$ cat src/rtl/result_averager_pkg.sv
// Definitions shared between the dual-slope measurement FSM and the result averager.
package result_averager_pkg;

   localparam logic [1:0] AFE_IDLE        = 2'b00;
   localparam logic [1:0] AFE_AUTO_ZERO   = 2'b01;
   localparam logic [1:0] AFE_INTEGRATE   = 2'b10;
   localparam logic [1:0] AFE_DEINTEGRATE = 2'b11;

   localparam int unsigned DEFAULT_COUNT_W = 16;

endpackage

$ cat src/rtl/sample_accumulator.sv
// Batch accumulator: sums 2^AVG_LOG2 signed samples taken on one range and strobes the
// floored average when the batch completes.
module sample_accumulator #(
   parameter int unsigned COUNT_W  = 16,
   parameter int unsigned AVG_LOG2 = 2
) (
   input  logic                      clk_i,
   input  logic                      rst_n_i,
   input  logic                      clear_i,
   input  logic                      valid_i,
   input  logic signed [COUNT_W:0]   sample_i,
   input  logic [2:0]                range_i,
   output logic                      done_o,
   output logic signed [COUNT_W:0]   avg_o,
   output logic [2:0]                avg_range_o
);

   localparam int unsigned AW = COUNT_W + 1 + AVG_LOG2;
   localparam int unsigned NW = (AVG_LOG2 > 0) ? AVG_LOG2 : 1;
   localparam int unsigned CW = AVG_LOG2 + 1;

   logic signed [AW-1:0] acc_q, acc_d;
   logic [NW-1:0]        n_q, n_d;
   logic [2:0]           rng_q, rng_d;

   logic                 restart;
   logic signed [AW-1:0] base;
   logic signed [AW-1:0] sum;
   logic signed [AW-1:0] shifted;
   logic [CW-1:0]        cnt;

   always_comb begin
      // An empty batch or a range change starts a fresh batch with this sample.
      restart = (n_q == '0) || (range_i != rng_q);
      base    = restart ? '0 : acc_q;
      sum     = base + AW'(sample_i);
      cnt     = restart ? CW'(1) : CW'(n_q) + CW'(1);
      shifted = sum >>> AVG_LOG2;

      done_o      = valid_i && !clear_i && cnt[AVG_LOG2];
      avg_o       = shifted[COUNT_W:0];
      avg_range_o = range_i;

      acc_d = acc_q;
      n_d   = n_q;
      rng_d = rng_q;
      if (clear_i) begin
         acc_d = '0;
         n_d   = '0;
      end else if (valid_i) begin
         rng_d = range_i;
         if (cnt[AVG_LOG2]) begin
            acc_d = '0;
            n_d   = '0;
         end else begin
            acc_d = sum;
            n_d   = NW'(cnt);
         end
      end
   end

   always_ff @(posedge clk_i or negedge rst_n_i) begin
      if (!rst_n_i) begin
         acc_q <= '0;
         n_q   <= '0;
         rng_q <= '0;
      end else begin
         acc_q <= acc_d;
         n_q   <= n_d;
         rng_q <= rng_d;
      end
   end

endmodule

$ cat src/rtl/result_averager.sv
// Averages signed dual-slope conversion results and hands them to the host over valid/ready.
module result_averager
   import result_averager_pkg::*;
#(
   parameter int unsigned COUNT_W  = DEFAULT_COUNT_W,
   parameter int unsigned AVG_LOG2 = 2
) (
   input  logic                 clk_i,
   input  logic                 rst_n_i,
   input  logic [1:0]           afe_sel_i,
   input  logic                 ref_sign_i,
   input  logic [2:0]           range_sel_i,
   input  logic                 range_error_i,
   input  logic                 done_i,
   input  logic [COUNT_W-1:0]   count_i,
   input  logic                 clear_i,
   output logic [COUNT_W:0]     result_o,
   output logic [2:0]           result_range_o,
   output logic                 result_valid_o,
   input  logic                 result_ready_i,
   output logic                 overrun_o,
   output logic                 error_o
);

   logic                   sign_q;
   logic signed [COUNT_W:0] mag;
   logic signed [COUNT_W:0] sample;
   logic                   discard;
   logic                   sample_valid;

   logic                   acc_done;
   logic signed [COUNT_W:0] acc_avg;
   logic [2:0]             acc_range;

   logic [COUNT_W:0] result_q, result_d;
   logic [2:0]       range_q, range_d;
   logic             valid_q, valid_d;
   logic             overrun_q, overrun_d;
   logic             error_q, error_d;
   logic             accept;

   always_ff @(posedge clk_i or negedge rst_n_i) begin
      if (!rst_n_i) begin
         sign_q <= 1'b0;
      end else if (afe_sel_i == AFE_INTEGRATE) begin
         sign_q <= ref_sign_i;
      end
   end

   always_comb begin
      mag          = {1'b0, count_i};
      sample       = sign_q ? -mag : mag;
      // An all-ones count means the deintegrate phase timed out.
      discard      = done_i && !clear_i && (range_error_i || (&count_i));
      sample_valid = done_i && !clear_i && !discard;
   end

   sample_accumulator #(
      .COUNT_W  (COUNT_W),
      .AVG_LOG2 (AVG_LOG2)
   ) u_sample_accumulator (
      .clk_i       (clk_i),
      .rst_n_i     (rst_n_i),
      .clear_i     (clear_i || discard),
      .valid_i     (sample_valid),
      .sample_i    (sample),
      .range_i     (range_sel_i),
      .done_o      (acc_done),
      .avg_o       (acc_avg),
      .avg_range_o (acc_range)
   );

   always_comb begin
      accept    = valid_q && result_ready_i;
      result_d  = result_q;
      range_d   = range_q;
      valid_d   = valid_q;
      overrun_d = overrun_q;
      error_d   = discard;
      if (clear_i) begin
         valid_d   = 1'b0;
         overrun_d = 1'b0;
      end else begin
         if (accept) begin
            valid_d   = 1'b0;
            overrun_d = 1'b0;
         end
         if (acc_done) begin
            result_d = acc_avg;
            range_d  = acc_range;
            valid_d  = 1'b1;
            if (valid_q && !result_ready_i) begin
               overrun_d = 1'b1;
            end
         end
      end
   end

   always_ff @(posedge clk_i or negedge rst_n_i) begin
      if (!rst_n_i) begin
         result_q  <= '0;
         range_q   <= '0;
         valid_q   <= 1'b0;
         overrun_q <= 1'b0;
         error_q   <= 1'b0;
      end else begin
         result_q  <= result_d;
         range_q   <= range_d;
         valid_q   <= valid_d;
         overrun_q <= overrun_d;
         error_q   <= error_d;
      end
   end

   assign result_o       = result_q;
   assign result_range_o = range_q;
   assign result_valid_o = valid_q;
   assign overrun_o      = overrun_q;
   assign error_o        = error_q;

endmodule

$ cat config.mk
export PLATFORM = ihp-sg13g2
export DESIGN_NAME = result_averager
export DESIGN_NICKNAME = d
export VERILOG_FILES = /design/src/rtl/result_averager_pkg.sv /design/src/rtl/sample_accumulator.sv /design/src/rtl/result_averager.sv
export SDC_FILE = /design/constraint.sdc
export NUM_CORES = 1
export LEC_CHECK = 0
export CAP_MARGIN = 0
export CORE_ASPECT_RATIO = 1.2
export CORE_UTILIZATION = 40
export DETAILED_ROUTE_END_ITERATION = 6
export DONT_BUFFER_PORTS = 1
export GPL_ROUTABILITY_DRIVEN = 0
export HOLD_SLACK_MARGIN = 0.05
export MAX_ROUTING_LAYER = Metal4
export SLEW_MARGIN = 0
export SYNTH_ARGS = -nofsm -noshare
export SYNTH_HDL_FRONTEND = slang
export SYNTH_SLANG_ARGS = --single-unit
$ cat constraint.sdc
create_clock -name clk_i -period 3.25 [get_ports clk_i]
set_input_delay 0.1625 -clock clk_i [delete_from_list [all_inputs] [get_ports clk_i]]
set_output_delay 0.1625 -clock clk_i [all_outputs]
set_load 0.02 [all_outputs]
$ cat ihp-sg13g2_excerpts/config.mk
# Some lines of ihp-sg13g2/config.mk
# The design's config.mk overrides what is set with ?=.
export DONT_USE_CELLS += \
sg13g2_lgcp_1 \
sg13g2_sighold \
sg13g2_slgcp_1 \
sg13g2_dfrbp_2
export IO_PLACER_V ?= Metal2
export IO_PLACER_H ?= Metal3
export MIN_ROUTING_LAYER    ?= Metal2
export MAX_ROUTING_LAYER    ?= Metal5
$ cat ihp-sg13g2_excerpts/tech.lef
# Some lines of ihp-sg13g2/lef/sg13g2_tech.lef
LAYER Metal1
  TYPE ROUTING ;
  DIRECTION HORIZONTAL ;
  PITCH 0.42 ;
  WIDTH 0.16 ;
END Metal1
LAYER Metal2
  TYPE ROUTING ;
  DIRECTION VERTICAL ;
  PITCH 0.48 ;
  WIDTH 0.20 ;
END Metal2
LAYER Metal3
  TYPE ROUTING ;
  DIRECTION HORIZONTAL ;
  PITCH 0.42 ;
  WIDTH 0.20 ;
END Metal3
LAYER Metal4
  TYPE ROUTING ;
  DIRECTION VERTICAL ;
  PITCH 0.48 ;
  WIDTH 0.20 ;
END Metal4
LAYER Metal5
  TYPE ROUTING ;
  DIRECTION HORIZONTAL ;
  PITCH 0.42 ;
  WIDTH 0.20 ;
END Metal5
# Some lines of ihp-sg13g2/lef/sg13g2_stdcell.lef
SITE CoreSite
  CLASS CORE ;
  SIZE 0.48 BY 3.78 ;
END CoreSite
$ cat ihp-sg13g2_excerpts/setRC.tcl
# Some lines of ihp-sg13g2/setRC.tcl
# Resistance in kohm and capacitance in pF, per um of wire. Final timing uses extracted values instead.
set_layer_rc -layer Metal2 -resistance 2.53519E-03 -capacitance 1.69121E-04
set_layer_rc -layer Metal3 -resistance 1.54329E-03 -capacitance 1.82832E-04
set_layer_rc -layer Metal4 -resistance 6.31424E-04 -capacitance 1.66454E-04
set_layer_rc -layer Metal5 -resistance 6.84051E-04 -capacitance 8.57431E-05
set_wire_rc -signal -resistance 2.07259E-03 -capacitance 1.73072E-04
set_wire_rc -clock -resistance 2.48603E-03 -capacitance 1.44812E-04
$ cat ihp-sg13g2_excerpts/cells.lib
/* Parts of the Liberty data used for synthesis and timing (excerpt, values as in the source). It
   holds, for a selection of cell families, the type with the most total area after synthesis of the
   first run. Some cells of the worst setup path after layout of the first run are included. Some of
   that path's arcs have their delay table, with only the index points near the path's slews and
   loads. Of an arc's conditions, only those that set its delay on the path are kept. The other
   tables are samples, cut to their first index points. Other cells, attributes and tables are
   omitted. */
/* ihp-sg13g2/lib/sg13g2_stdcell_typ_1p20V_25C.lib */
library (sg13g2_stdcell_typ_1p20V_25C) {
  delay_model : table_lookup;
  capacitive_load_unit (1,pf);
  leakage_power_unit : "1pW";
  time_unit : "1ns";
  voltage_unit : "1V";
  input_threshold_pct_fall : 50;
  input_threshold_pct_rise : 50;
  nom_temperature : 25;
  nom_voltage : 1.2;
  output_threshold_pct_fall : 50;
  output_threshold_pct_rise : 50;
  slew_lower_threshold_pct_fall : 20;
  slew_lower_threshold_pct_rise : 20;
  slew_upper_threshold_pct_fall : 80;
  slew_upper_threshold_pct_rise : 80;
  operating_conditions (sg13g2_stdcell_typ_1p20V_25C) {
    process : 1;
    temperature : 25;
    voltage : 1.2;
  }
  lu_table_template (TIMING_DELAY_7x7ds1) {
    variable_1 : input_net_transition;
    variable_2 : total_output_net_capacitance;
  }
  power_lut_template (passive_POWER_7x1ds1) {
    variable_1 : input_transition_time;
  }
  cell (sg13g2_a21oi_1) {
    area : 9.072;
    pin (Y) {
      direction : "output";
      function : "!((A1*A2)+B1)";
      max_capacitance : 0.3;
      timing () {
        related_pin : "A1";
        timing_sense : negative_unate;
        timing_type : combinational;
        cell_fall (TIMING_DELAY_7x7ds1) {
          index_1 ("0.174, 0.3294");
          index_2 ("0.001, 0.0234");
          values ( \
            "0.0868663, 0.213236", \
            "0.112125, 0.271752" \
          );
        }
      }
    }
    pin (A1) {
      direction : "input";
      capacitance : 0.00301392;
    }
    pin (A2) {
      direction : "input";
      capacitance : 0.00304949;
    }
    pin (B1) {
      direction : "input";
      capacitance : 0.00287829;
    }
  }
  cell (sg13g2_dfrbpq_1) {
    area : 48.9888;
    cell_leakage_power : 510.516;
    pin (Q) {
      direction : "output";
      function : "IQ";
      max_capacitance : 0.3;
    }
    pin (CLK) {
      direction : "input";
      capacitance : 0.00276968;
      internal_power () {
        rise_power (passive_POWER_7x1ds1) {
          index_1 ("0.0186, 0.0966, 0.174");
          values ( \
            "0.0110468, 0.0106605, 0.0106869" \
          );
        }
      }
    }
    pin (D) {
      direction : "input";
      capacitance : 0.00141962;
    }
    pin (RESET_B) {
      direction : "input";
      capacitance : 0.00508666;
    }
    ff (IQ,IQN) {
      clear : "RESET_B'";
      clocked_on : "CLK";
      next_state : "D";
    }
  }
  cell (sg13g2_nand2_1) {
    area : 7.2576;
    cell_leakage_power : 81.2456;
    pin (Y) {
      direction : "output";
      function : "!(A*B)";
      max_capacitance : 0.3;
    }
    pin (A) {
      direction : "input";
      capacitance : 0.00288593;
    }
    pin (B) {
      direction : "input";
      capacitance : 0.00297812;
    }
  }
  cell (sg13g2_nor2_1) {
    area : 7.2576;
    cell_leakage_power : 82.9235;
    pin (Y) {
      direction : "output";
      function : "!(A+B)";
      max_capacitance : 0.3;
    }
    pin (A) {
      direction : "input";
      capacitance : 0.00304068;
    }
    pin (B) {
      direction : "input";
      capacitance : 0.00291906;
    }
  }
  cell (sg13g2_o21ai_1) {
    area : 9.072;
    cell_leakage_power : 126.64;
    pin (Y) {
      direction : "output";
      function : "!((A1+A2)*B1)";
      max_capacitance : 0.3;
      timing () {
        related_pin : "B1";
        timing_sense : negative_unate;
        timing_type : combinational;
        when : "(!A1 * A2)";
        cell_fall (TIMING_DELAY_7x7ds1) {
          index_1 ("0.0966, 0.174");
          index_2 ("0.001, 0.0234");
          values ( \
            "0.0513187, 0.164905", \
            "0.0623565, 0.198658" \
          );
        }
      }
    }
    pin (A1) {
      direction : "input";
      capacitance : 0.00337155;
    }
    pin (A2) {
      direction : "input";
      capacitance : 0.0033406;
    }
    pin (B1) {
      direction : "input";
      capacitance : 0.00320963;
    }
  }
  cell (sg13g2_or2_1) {
    area : 9.072;
    pin (X) {
      direction : "output";
      function : "(A+B)";
      max_capacitance : 0.3;
      timing () {
        related_pin : "A";
        timing_sense : positive_unate;
        timing_type : combinational;
        cell_rise (TIMING_DELAY_7x7ds1) {
          index_1 ("0.0186, 0.0966, 0.174");
          index_2 ("0.001, 0.0234");
          values ( \
            "0.0563667, 0.122341", \
            "0.0935304, 0.160028", \
            "0.117497, 0.184864" \
          );
        }
      }
    }
    pin (A) {
      direction : "input";
      capacitance : 0.00246875;
    }
    pin (B) {
      direction : "input";
      capacitance : 0.00229712;
    }
  }
  cell (sg13g2_xnor2_1) {
    area : 14.5152;
    cell_leakage_power : 194.767;
    pin (Y) {
      direction : "output";
      function : "!(A^B)";
      max_capacitance : 0.3;
      timing () {
        related_pin : "B";
        timing_sense : non_unate;
        timing_type : combinational;
        cell_rise (TIMING_DELAY_7x7ds1) {
          index_1 ("0.0186, 0.0966, 0.174");
          index_2 ("0.0234, 0.039, 0.0648");
          values ( \
            "0.18021, 0.270233, 0.418857", \
            "0.216223, 0.306536, 0.455278", \
            "0.250497, 0.341779, 0.490536" \
          );
        }
      }
    }
    pin (A) {
      direction : "input";
      capacitance : 0.00562179;
    }
    pin (B) {
      direction : "input";
      capacitance : 0.00508831;
    }
  }
}
-- After elaboration in Yosys (flattened, before gate mapping)
Index checks and enable logic that the tools add are counted.
- add/sub/neg operators: 3
- equality and inequality tests: 2
- muxes and demuxes: 16
- bitwise gates (word level): 2
- reductions and logical operators: 20
- operator list (kind ; number):
    $mux 19 ; 4
    $add 19x17->19 ; 1
    $mux 17 ; 1
    $neg 16->17 ; 1
    $reduce_and 16->1 ; 1
    $logic_and 1x1->1 ; 7
    $mux 1 ; 7
    $mux 2 ; 3
    $logic_not 1->1 ; 4
    $reduce_and 2->1 ; 2
    $add 2x1->3 const B ; 1
    $logic_or 1x1->1 ; 3
    $mux 3 ; 1
    $ne 3x3->1 ; 1
    $reduce_bool 3->1 ; 1
    $eq 2x2->1 const B ; 1
    $logic_not 2->1 ; 1
    $not 1->1 ; 2
    $reduce_bool 2->1 ; 1
- register bits after elaboration: 48
- input port bits: 28
- output and inout bits: 23
- logic and storage cells: 52

-- Longest topological paths before layout
Gate-level depths: netlist of the first run.
- word-level depth: 9
- depth in mapped cells: 18
- gate-level depth less buffers: 14

-- By module
From an unflattened synthesis of the first run, not the netlist that was laid out.
- cell total of the unflattened synthesis: 467
- area total of the unflattened synthesis: 6665.9 um2
- by module, submodules not included (module ; times used ; cells each ; area each (um2) ; sequential area each (um2)):
    sample_accumulator ; 1 ; 354 ; 4405.1 ; 1175.7
    result_averager ; 1 ; 113 ; 2260.7 ; 1175.7

-- Least setup slack after synthesis of the first run
OpenSTA, ideal clock, no wires.
- kind: input to register
- start: input count_i[2]
- end: register u_sample_accumulator.acc_q[16]
- setup time: 0.126 ns
- arrival time: 2.341 ns
- required time: 3.124 ns
- path slack: 0.783 ns
- stages: 17
- buffers on the path: 3
- cells stage by stage: buf_8 -> or3_1 -> buf_4 -> a221oi_1 -> o21ai_1 -> o21ai_1 -> nand3_1 -> a221oi_1 -> o21ai_1 -> a221oi_1 -> buf_2 -> o21ai_1 -> nor3_2 -> o21ai_1 -> xor2_1 -> a221oi_1 -> o21ai_1
- longest elaborated chain between the ends: 6
- elaborated cells on any way between the ends: 13
- those cells by class: add/sub (2); mux (4); reduce/logical (7)
- RTL lines (element ; line ; text):
    from (decl) ; result_averager.sv:15 ; input logic [COUNT_W-1:0] count_i,
    $neg 16->17 / $reduce_and 16->1 (equally long branches) ; result_averager.sv:52, result_averager.sv:54 ;
    $mux 17 / $logic_or 1x1->1 (equally long branches) ; result_averager.sv:52, result_averager.sv:54 ;
    $add 19x17->19 / $logic_and 1x1->1 (equally long branches) ; sample_accumulator.sv:36, result_averager.sv:54 ;
    $mux 19 / $logic_not 1->1 (equally long branches) ; sample_accumulator.sv:52, result_averager.sv:55 ;
    $mux 19 / $logic_and 1x1->1 (equally long branches) ; sample_accumulator.sv:50, result_averager.sv:55 ;
    $mux 19 / $reduce_bool 2->1 (equally long branches) ; n/a ;
    to (signal assigned) ; sample_accumulator.sv:64 ; acc_q <= '0;
    to (signal assigned) ; sample_accumulator.sv:68 ; acc_q <= acc_d;
    to (decl) ; sample_accumulator.sv:22 ; logic signed [AW-1:0] acc_q, acc_d;
Several ways; a longest one is shown, not always the timed one. The select of a mux whose other input is x is not followed.
A chain may end at the register's enable or synchronous reset.

-- Worst setup path in the final report of the first run
- start: register sign_q
- end: register u_sample_accumulator.acc_q[18]
- longest elaborated chain between the ends: 5
- RTL lines (element ; line ; text):
    from (decl) ; result_averager.sv:25 ; logic sign_q;
    from (signal assigned) ; result_averager.sv:46 ; sign_q <= ref_sign_i;
    $mux 17 ; result_averager.sv:52 ; sample = sign_q ? -mag : mag;
    $add 19x17->19 ; sample_accumulator.sv:36 ; sum = base + AW'(sample_i);
    $mux 19 ; sample_accumulator.sv:52 ; if (cnt[AVG_LOG2]) begin
    $mux 19 ; sample_accumulator.sv:50 ; end else if (valid_i) begin
    $mux 19 ; sample_accumulator.sv:47 ; if (clear_i) begin
Every way passes these cells. The select of a mux whose other input is x is not followed.

-- The excerpt's cells in the synthesized netlist of the first run
- cells by type (cell ; number ; area of all instances (um2)):
    dfrbpq_1 ; 48 ; 2351.5
    o21ai_1 ; 87 ; 789.3
    nand2_1 ; 77 ; 558.8
    xnor2_1 ; 35 ; 508.0
    nor2_1 ; 46 ; 333.8
    a21oi_1 ; 30 ; 272.2
    or2_1 ; 10 ; 90.7
    other types (24) ; 285 ; 2926.3
    total ; 618 ; 7830.6

-- Slew, load and delay along the final worst setup path of the first run
Loads are pin plus wire capacitance. Wire resistance can move a delay away from a plain table lookup.
- kind: register to register
- launch clock arrival: 0.1751 ns
- arcs (cell ; timing arc ; edges ; input wire delay (ns) ; input transition (ns) ; fanout ; output load (pF) ; arc delay (ns) ; arrival at the output (ns)):
    dfrbpq_1 ; CLK -> Q ; rise -> rise ; 0.0000 ; 0.0307 ; 6 ; 0.0237 ; 0.2283 ; 0.4034
    buf_1 ; A -> X ; rise -> rise ; 0.0002 ; 0.1023 ; 7 ; 0.0303 ; 0.1699 ; 0.5735
    buf_1 ; A -> X ; rise -> rise ; 0.0004 ; 0.1294 ; 8 ; 0.0381 ; 0.1990 ; 0.7729
    buf_1 ; A -> X ; rise -> rise ; 0.0010 ; 0.1610 ; 6 ; 0.0252 ; 0.1720 ; 0.9459
    buf_1 ; A -> X ; rise -> rise ; 0.0002 ; 0.1092 ; 6 ; 0.0301 ; 0.1711 ; 1.1171
    o21ai_1 ; B1 -> Y ; rise -> fall ; 0.0007 ; 0.1288 ; 2 ; 0.0116 ; 0.1140 ; 1.2319
    xnor2_1 ; B -> Y ; fall -> rise ; 0.0001 ; 0.0933 ; 6 ; 0.0254 ; 0.2264 ; 1.4583
    a21oi_1 ; A1 -> Y ; rise -> fall ; 0.0002 ; 0.2403 ; 1 ; 0.0036 ; 0.1138 ; 1.5723
    a21o_1 ; B1 -> X ; fall -> fall ; 0.0000 ; 0.0774 ; 1 ; 0.0037 ; 0.1224 ; 1.6948
    a221oi_1 ; C1 -> Y ; fall -> rise ; 0.0000 ; 0.0297 ; 2 ; 0.0136 ; 0.1595 ; 1.8543
    a21o_1 ; B1 -> X ; rise -> rise ; 0.0002 ; 0.2336 ; 2 ; 0.0090 ; 0.1452 ; 1.9996
    nand4_1 ; A -> Y ; rise -> fall ; 0.0001 ; 0.0537 ; 4 ; 0.0210 ; 0.2316 ; 2.2314
    a21oi_2 ; A2 -> Y ; fall -> rise ; 0.0002 ; 0.2591 ; 3 ; 0.0116 ; 0.1446 ; 2.3762
    or2_1 ; A -> X ; rise -> rise ; 0.0001 ; 0.0948 ; 4 ; 0.0233 ; 0.1587 ; 2.5350
    a21oi_1 ; B1 -> Y ; rise -> fall ; 0.0003 ; 0.1011 ; 1 ; 0.0097 ; 0.0749 ; 2.6102
    nor4_2 ; A -> Y ; fall -> rise ; 0.0001 ; 0.0798 ; 2 ; 0.0128 ; 0.2021 ; 2.8124
    a21o_1 ; A2 -> X ; rise -> rise ; 0.0003 ; 0.1649 ; 1 ; 0.0021 ; 0.1428 ; 2.9555
- arrival time: 2.9555 ns
- required time: 3.3083 ns
- path slack: 0.3528 ns

==> flow_summary.ini, run 1 <==
[sta]
fmax_mhz = 345
timing.final.crit_share_pct = 89.1
drv_fanout = 0
drv_slew = 0
slew-limit-headroom_pct = 85.6
finalHoldViolations = 0
tns_ns = 0
finClkSkew_ns = 0.00353
finalCriticalPeriod_ns = 2.90
tightest_slew_ns = 0.361
setup-violations-final = 0
rsz0062_at_grt = false

[clock_network]
cts_made_buffers = 9
h-tree-depth = 3
clk_pin_slew_worst_paths_ns = 0.03
cts_setup_buffers = 0
cts_buffer_depth = 2
root_buffer = buf_8
cts.sinks = 48
clkLatencyLatePin_ns = 0.18
ctsHoldBuffers = 0
cts_tree = built

[floorplanning]
std_cell_rows = 40
n_tap_cell = 0
io_pins = 51
die_h_um = 188
die-width_um = 163
core_area_um2 = 19200
start_util_pct = 40.7
die_area_um2 = 30600

[synth]
synthesis.area_um2 = 7830
synth_nets = 646
ys_seq_area_share_pct = 30.0
ys_ff_latch = 48
avgSynthCellArea_um2 = 12.7
syn_inst = 618
ys_warn_count = 1
synth_cell_types = 31

[power]
leakage_uw = 0.734
finalPower_uw = 1490
vdd_drop_max_mv = 3.30
power_density_nw_per_um2 = 189

[layout]
fin_nets = 638
drive_gt1_share_pct = 2.63
areaGrowthSynthToFinish_pct = 0.463
insertedDiodeCount = 0

[grt]
gr-total-overflow = 0
grt_max_degree = 49
grt_pass1_wl_um = 25900
track_usage_pct = 9.88
antenna_found_initial = 0
grt_pass1_vias = 4114

[place]
dpl.hpwl_um = 12500
portBuffers = 0

[critical_path]
path_class = reg2reg
critPathMaxFanout = 8
worstPathArrival_ns = 2.96
start_kind = flop
end_kind = flop
cp_data_required_time_ns = 3.31

[hold_path]
min_path_type = in2reg

[routing]
vias_per_cell = 6.93
firstDrtPassIters = 4
drtIter0Drc = 296
wl_metal4_um = 886
postRouteAntennaNets = 0
drc = 0
wl_metal3_um = 7080
drt-metal2-wl_um = 7690
post_drt_wl_per_cell_um = 25.8
vias = 4212
drt-total-wl_um = 15700

[run]
maxCapViolCount = 0

[outcome]
outcome = complete, no violations
sequential cells by signal (all words and copies together) (netlist names):
name,flops
error_o,1
overrun_o,1
result_o,17
result_range_o,3
result_valid_o,1
sign_q,1
u_sample_accumulator.acc_q,19
u_sample_accumulator.n_q,2
u_sample_accumulator.rng_q,3
per-stage QoR:
step / setup WS, ns / hold WS (ns) / instance area, um2 / cells / util (%)
floorplan: 0.783 / 0.243 / 7830 / 618 / -
global placement: 0.442 / 0.245 / 7640 / 599 / 39.7
detailed placement: 0.371 / 0.248 / 7640 / 599 / 39.7
CTS: 0.354 / 0.0552 / 7860 / 608 / 40.8
global route: 0.00191 / 0.0508 / 7870 / 608 / 40.9
finish: 0.353 / 0.0691 / 7870 / 608 / 40.9
per-layer routing:
layer | vias up | share of wire, % | GRT usage [%]
Metal1 | 2156 | - | -
Metal2 | 1911 | 49 | 17.9
Metal3 | 145 | 45 | 11.1
Metal4 | 0 | 5.7 | 0.263
Metal5 | - | 0 | -
worst max-delay path, cell delays in order (launching register included):
cell      delay (ns)
dfrbpq_1        0.23
buf_1           0.17
buf_1           0.20
buf_1           0.17
buf_1           0.17
o21ai_1         0.11
xnor2_1         0.23
a21oi_1         0.11
a21o_1          0.12
a221oi_1        0.16
a21o_1          0.15
nand4_1         0.23
a21oi_2         0.14
or2_1           0.16
a21oi_1         0.07
nor4_2          0.20
a21o_1          0.14
cell type report:
class	instances	area, um2
timing repair buffer	36	263
multi-input combinational	490	4900
fill	1236	11400
inverter	25	136
clock buffer	9	212
sequential	48	2350
Yosys cell counts (all sizes together):
cell type / n / share of area [%]
dfrbpq: 48 / 30
nor3: 15 / 1.9
xor2: 12 / 2.2
or4: 7 / 1.3
and2: 16 / 1.9
a21o: 13 / 2.1
a22oi: 9 / 1.2
buf: 55 / 5.7
nor2b: 23 / 2.7
nand4: 26 / 3.6
or2: 10 / 1.2
xnor2: 35 / 6.5
nand3: 24 / 2.8
nor4: 12 / 1.9
nand3b: 5 / 0.81
and3: 6 / 0.97
o21ai: 87 / 10
a221oi: 11 / 2.0
nand2: 77 / 7.1
nor2: 46 / 4.3
mux2: 11 / 2.5
nand2b: 13 / 1.5
or3: 1 / 0.16
inv: 25 / 1.7
a21oi: 31 / 3.7
placed cells by master (no fill, tap or decap), drive strengths merged, types with 23 or more instances in the layout:
master and count:
nand4 26, nor2 46, nand2 77, o21ai 87, nor2b 23, xnor2 35, dfrbpq 48, buf 45
nand3 24, a21oi 31, inv 25
what timing repair did:
item | CTS | global route
endpoints found under the hold margin | 0 | 0
gates resized for setup | 0 | 1
setup endpoints to repair | 0 | 2
logic make-up (layout without fill, tap and decap cells):
logic type             Yosys count  after routing  share of synthesized area (%)
multiplexers                    11             11                           2.55
AO/OA/AOI/OAI                  151            151                           19.1
XOR/XNOR                        47             47                           8.71
AND/OR/NAND/NOR                281            281                           32.1
flip-flops                      48             48                           30.0
buffers and inverters           80             70                           7.48
report_power, final:
part | internal (uW) | switching, uW | total (uW)
Clock | 203 | 145 | 349
Sequential | 830 | 18.4 | 848
Combinational | 116 | 176 | 292
worst paths after layout:
path                                                                 from                                         end  slack [ns]  cells after the start
worst min-delay path                                       result_ready_i                  result_valid_o$_DFFE_PN0P_        0.07                      1
worst max-delay path                                   sign_q$_DFFE_PN0P_  u_sample_accumulator.acc_q[18]$_DFFE_PN0P_        0.35                     16
min in group asynchronous                                         rst_n_i                    result_o[13]$_DFFE_PN0P_        0.09                      0
max in group asynchronous                                         rst_n_i   u_sample_accumulator.acc_q[7]$_DFFE_PN0P_        3.12                      0
worst max register to register                         sign_q$_DFFE_PN0P_  u_sample_accumulator.acc_q[18]$_DFFE_PN0P_        0.35                     16
worst min register to register  u_sample_accumulator.acc_q[8]$_DFFE_PN0P_   u_sample_accumulator.acc_q[8]$_DFFE_PN0P_        0.29                      2
Note: power is estimated with default switching activity, not from simulation.
==> inputs of run 2 (changes only) <==
--- a/config.mk
+++ b/config.mk
@@ -17,3 +17,4 @@
 export SYNTH_ARGS = -nofsm -noshare
 export SYNTH_HDL_FRONTEND = slang
+export SYNTH_HIERARCHICAL = 1
 export SYNTH_SLANG_ARGS = --single-unit
==> constraint.sdc (replaced) <==
create_clock -name clk_i -period 3.3 [get_ports clk_i]
set_input_delay 0 -clock clk_i [delete_from_list [all_inputs] [get_ports clk_i]]
set_output_delay 0 -clock clk_i [all_outputs]
set_load 0.02 [all_outputs]
==> run 2 against run 1 <==
Sequential power decreased by 3.1%. Total power fell by 4.4%. Utilization up 2.6 points. Clock power grew 2%. Flip-flop and latch count is the same. Cell count shrank 19%. Clock skew rose by 0.0026 ns. Combinational power down 16%. Non-clock buffer count rose by 5. Register-to-register slack gained 0.11 ns. Highest routed layer unchanged.
==> flow_summary.ini, run 2 <==
[synth]
synthTopCellsByArea = dfrbpq_1, xnor2_1, mux2_1
yosysMostFrequentCell = dfrbpq_1
synth_top_area_share_pct = 35.3
syn_inst = 467
synthesis.area_um2 = 6670
ys_seq_area_share_pct = 35.3
synth_common_cells = dfrbpq_1, nand2_1, o21ai_1, xnor2_1, nor2_1
ys_ff_latch = 48
ys_warn_count = 4
yosys.area.top_type = dfrbpq_1
synth_cell_types = 28
avgSynthCellArea_um2 = 14.3
synth_nets = 495
synth_flop_cell = dfrbpq_1

[grt]
grt_pass1_vias = 3277
antenna_found_initial = 0
track_usage_pct = 9.61
grt_pass1_wl_um = 21200
gr-total-overflow = 0
grt_max_degree = 49

[layout]
fillers = 1006
regMostFlops = u_sample_accumulator/acc_q
areaGrowthSynthToFinish_pct = 6.80
drive_gt1_share_pct = 2.42
final_cell_area_um2 = 7120
layout_common_cells = dfrbpq_1, nand2_1, o21ai_1
largest_reg_flops = 19
layout_commonest_cell = dfrbpq_1
insertedDiodeCount = 0
fin_nets = 525
final_cells = 495

[floorplanning]
n_tap_cell = 0
start_util_pct = 40.7
die_area_um2 = 27000
std_cell_rows = 37
core_area_um2 = 16400
die-width_um = 153
die_h_um = 176
io_pins = 51

[clock_network]
ctsHoldBuffers = 13
cts_buffer_depth = 2
cts-resized-gates = 0
cts_made_buffers = 9
root_buffer = buf_8
clkLatencyLatePin_ns = 0.18
cts.sinks = 48
clk_pin_slew_worst_paths_ns = 0.03
h-tree-depth = 3
cts_setup_buffers = 0
cts_tree = built

[sta]
timing.final.crit_share_pct = 85.9
slew-limit-headroom_pct = 81.2
tns_ns = 0
tightest_slew_ns = 0.472
rsz0062_at_grt = false
setup-violations-final = 0
finalHoldViolations = 0
finalCriticalPeriod_ns = 2.83
drv_slew = 0
drv_fanout = 0
fmax_mhz = 353
finClkSkew_ns = 0.00614

[hold_path]
whs_endpoint = u_sample_accumulator/n_q[0]$_DFFE_PN0P_
holdPathStages = 3
min_path_type = in2reg
hold_start = range_error_i

[routing]
post_drt_wl_per_cell_um = 27.5
drt-total-wl_um = 13600
vias_per_cell = 6.80
postRouteAntennaNets = 0
drc = 0
drtIter0Drc = 235
vias = 3366
firstDrtPassIters = 4

[place]
placed_cells = 465
dpl.hpwl_um = 9860
portBuffers = 0
place_area_um2 = 6640

[power]
vdd_drop_max_mv = 2.14
leakage_uw = 0.611
power_density_nw_per_um2 = 200

[critical_path]
r2r-start = sign_q$_DFFE_PN0P_
slowest_delay_ns = 0.34
worst_r2r_path_depth = 18
critPathSlowestCell = nor4_2
critPathMaxFanout = 8
rrSetupSlack_ns = 0.47
path_cells = buf_1 > o21ai_1 > xnor2_1 > buf_1 > nor2_1 > or2_1 > nand2_1 > a221oi_1 > a21oi_1 > a21o_1 > a221oi_1 > nor4_1 > nor4_2 > a21oi_1 > o21ai_1 > nand3_1 > a21o_1 > mux2_1
end_kind = flop
path_class = reg2reg
setup.worst_path.start = sign_q$_DFFE_PN0P_
worstPathArrival_ns = 2.90
start_kind = flop
r2r_end = result_o[15]$_DFFE_PN0P_
cp_data_required_time_ns = 3.36

[outcome]
outcome = complete, no violations

[run]
maxCapViolCount = 0
[run 2: changes by cell type in the layout (fill, tap and decap cells not counted), moves of 13 or more]
cell | previous run | this run
a21o_1 | 13 | 28
dlygate4sd3_1 | 0 | 13
mux2_1 | 11 | 25
nand2_1 | 77 | 43
nand3_1 | 24 | 9
nand4_1 | 26 | 12
nor2b_1 | 23 | 5
o21ai_1 | 87 | 42
[run 2: kinds of logic after synthesis]
logic type,count (synthesis),share of synthesized area [%]
simple gates,186,25.0
compound gates,111,17.8
buf+inv,50,4.90
flops,48,35.3
xor+xnor,47,10.2
mux,25,6.80
[run 2: how the worst max path moves through the flow]
stage                                    end  slack (ns)  cells after the start
floorplan           result_o[15]$_DFFE_PN0P_        0.76                     18
global route        result_o[15]$_DFFE_PN0P_        0.15                     18
detailed placement  result_o[15]$_DFFE_PN0P_        0.43                     19
finish              result_o[15]$_DFFE_PN0P_        0.47                     18
CTS                 result_o[15]$_DFFE_PN0P_        0.48                     18
global placement    result_o[15]$_DFFE_PN0P_        0.58                     19
[run 2: through the flow]
stage          utilization (%)  setup WS, ns  hold slack [ns]  total power, uW
6_report                  43.5         0.465            0.132             1420
5_1_grt                   43.5         0.146            0.134             1490
4_1_cts                   43.1         0.480            0.117             1430
3_5_place_dp              40.5         0.428           0.0621             1050
3_3_place_gp              40.5         0.578           0.0590             1050
2_1_floorplan                -         0.758           0.0559             1010
[run 2: area by class of cell]
class                      count  area (um2)  share of cell area (%)
clock buffer                   9         212                    2.98
timing repair buffer          41         415                    5.84
sequential                    48        2350                    33.0
multi-input combinational    369        3990                    56.0
inverter                      28         152                    2.14
[run 2: critical path, delay by kind of cell, from the launching register on]
family,cells,cell delay [ns]
XOR/XNOR,1,0.16
AO/OA/AOI/OAI,8,1.13
AND/OR/NAND/NOR,6,0.81
multiplexers,1,0.10
flip-flops,1,0.21
buffers and inverters,2,0.30
[run 2: where the power goes]
group / switching (uW) / internal (uW) / total (uW)
logic: 151 / 93.9 / 245
clock network: 155 / 201 / 356
registers: 11.3 / 811 / 822
[run 2: layer usage]
metal / up-vias / routed length [um] / global-route usage (%)
Metal1: 1722 / - / -
Metal2: 1558 / 7530 / 19.2
Metal3: 86 / 5540 / 9.58
Metal4: 0 / 533 / 0.0343
Metal5: - / 0 / -
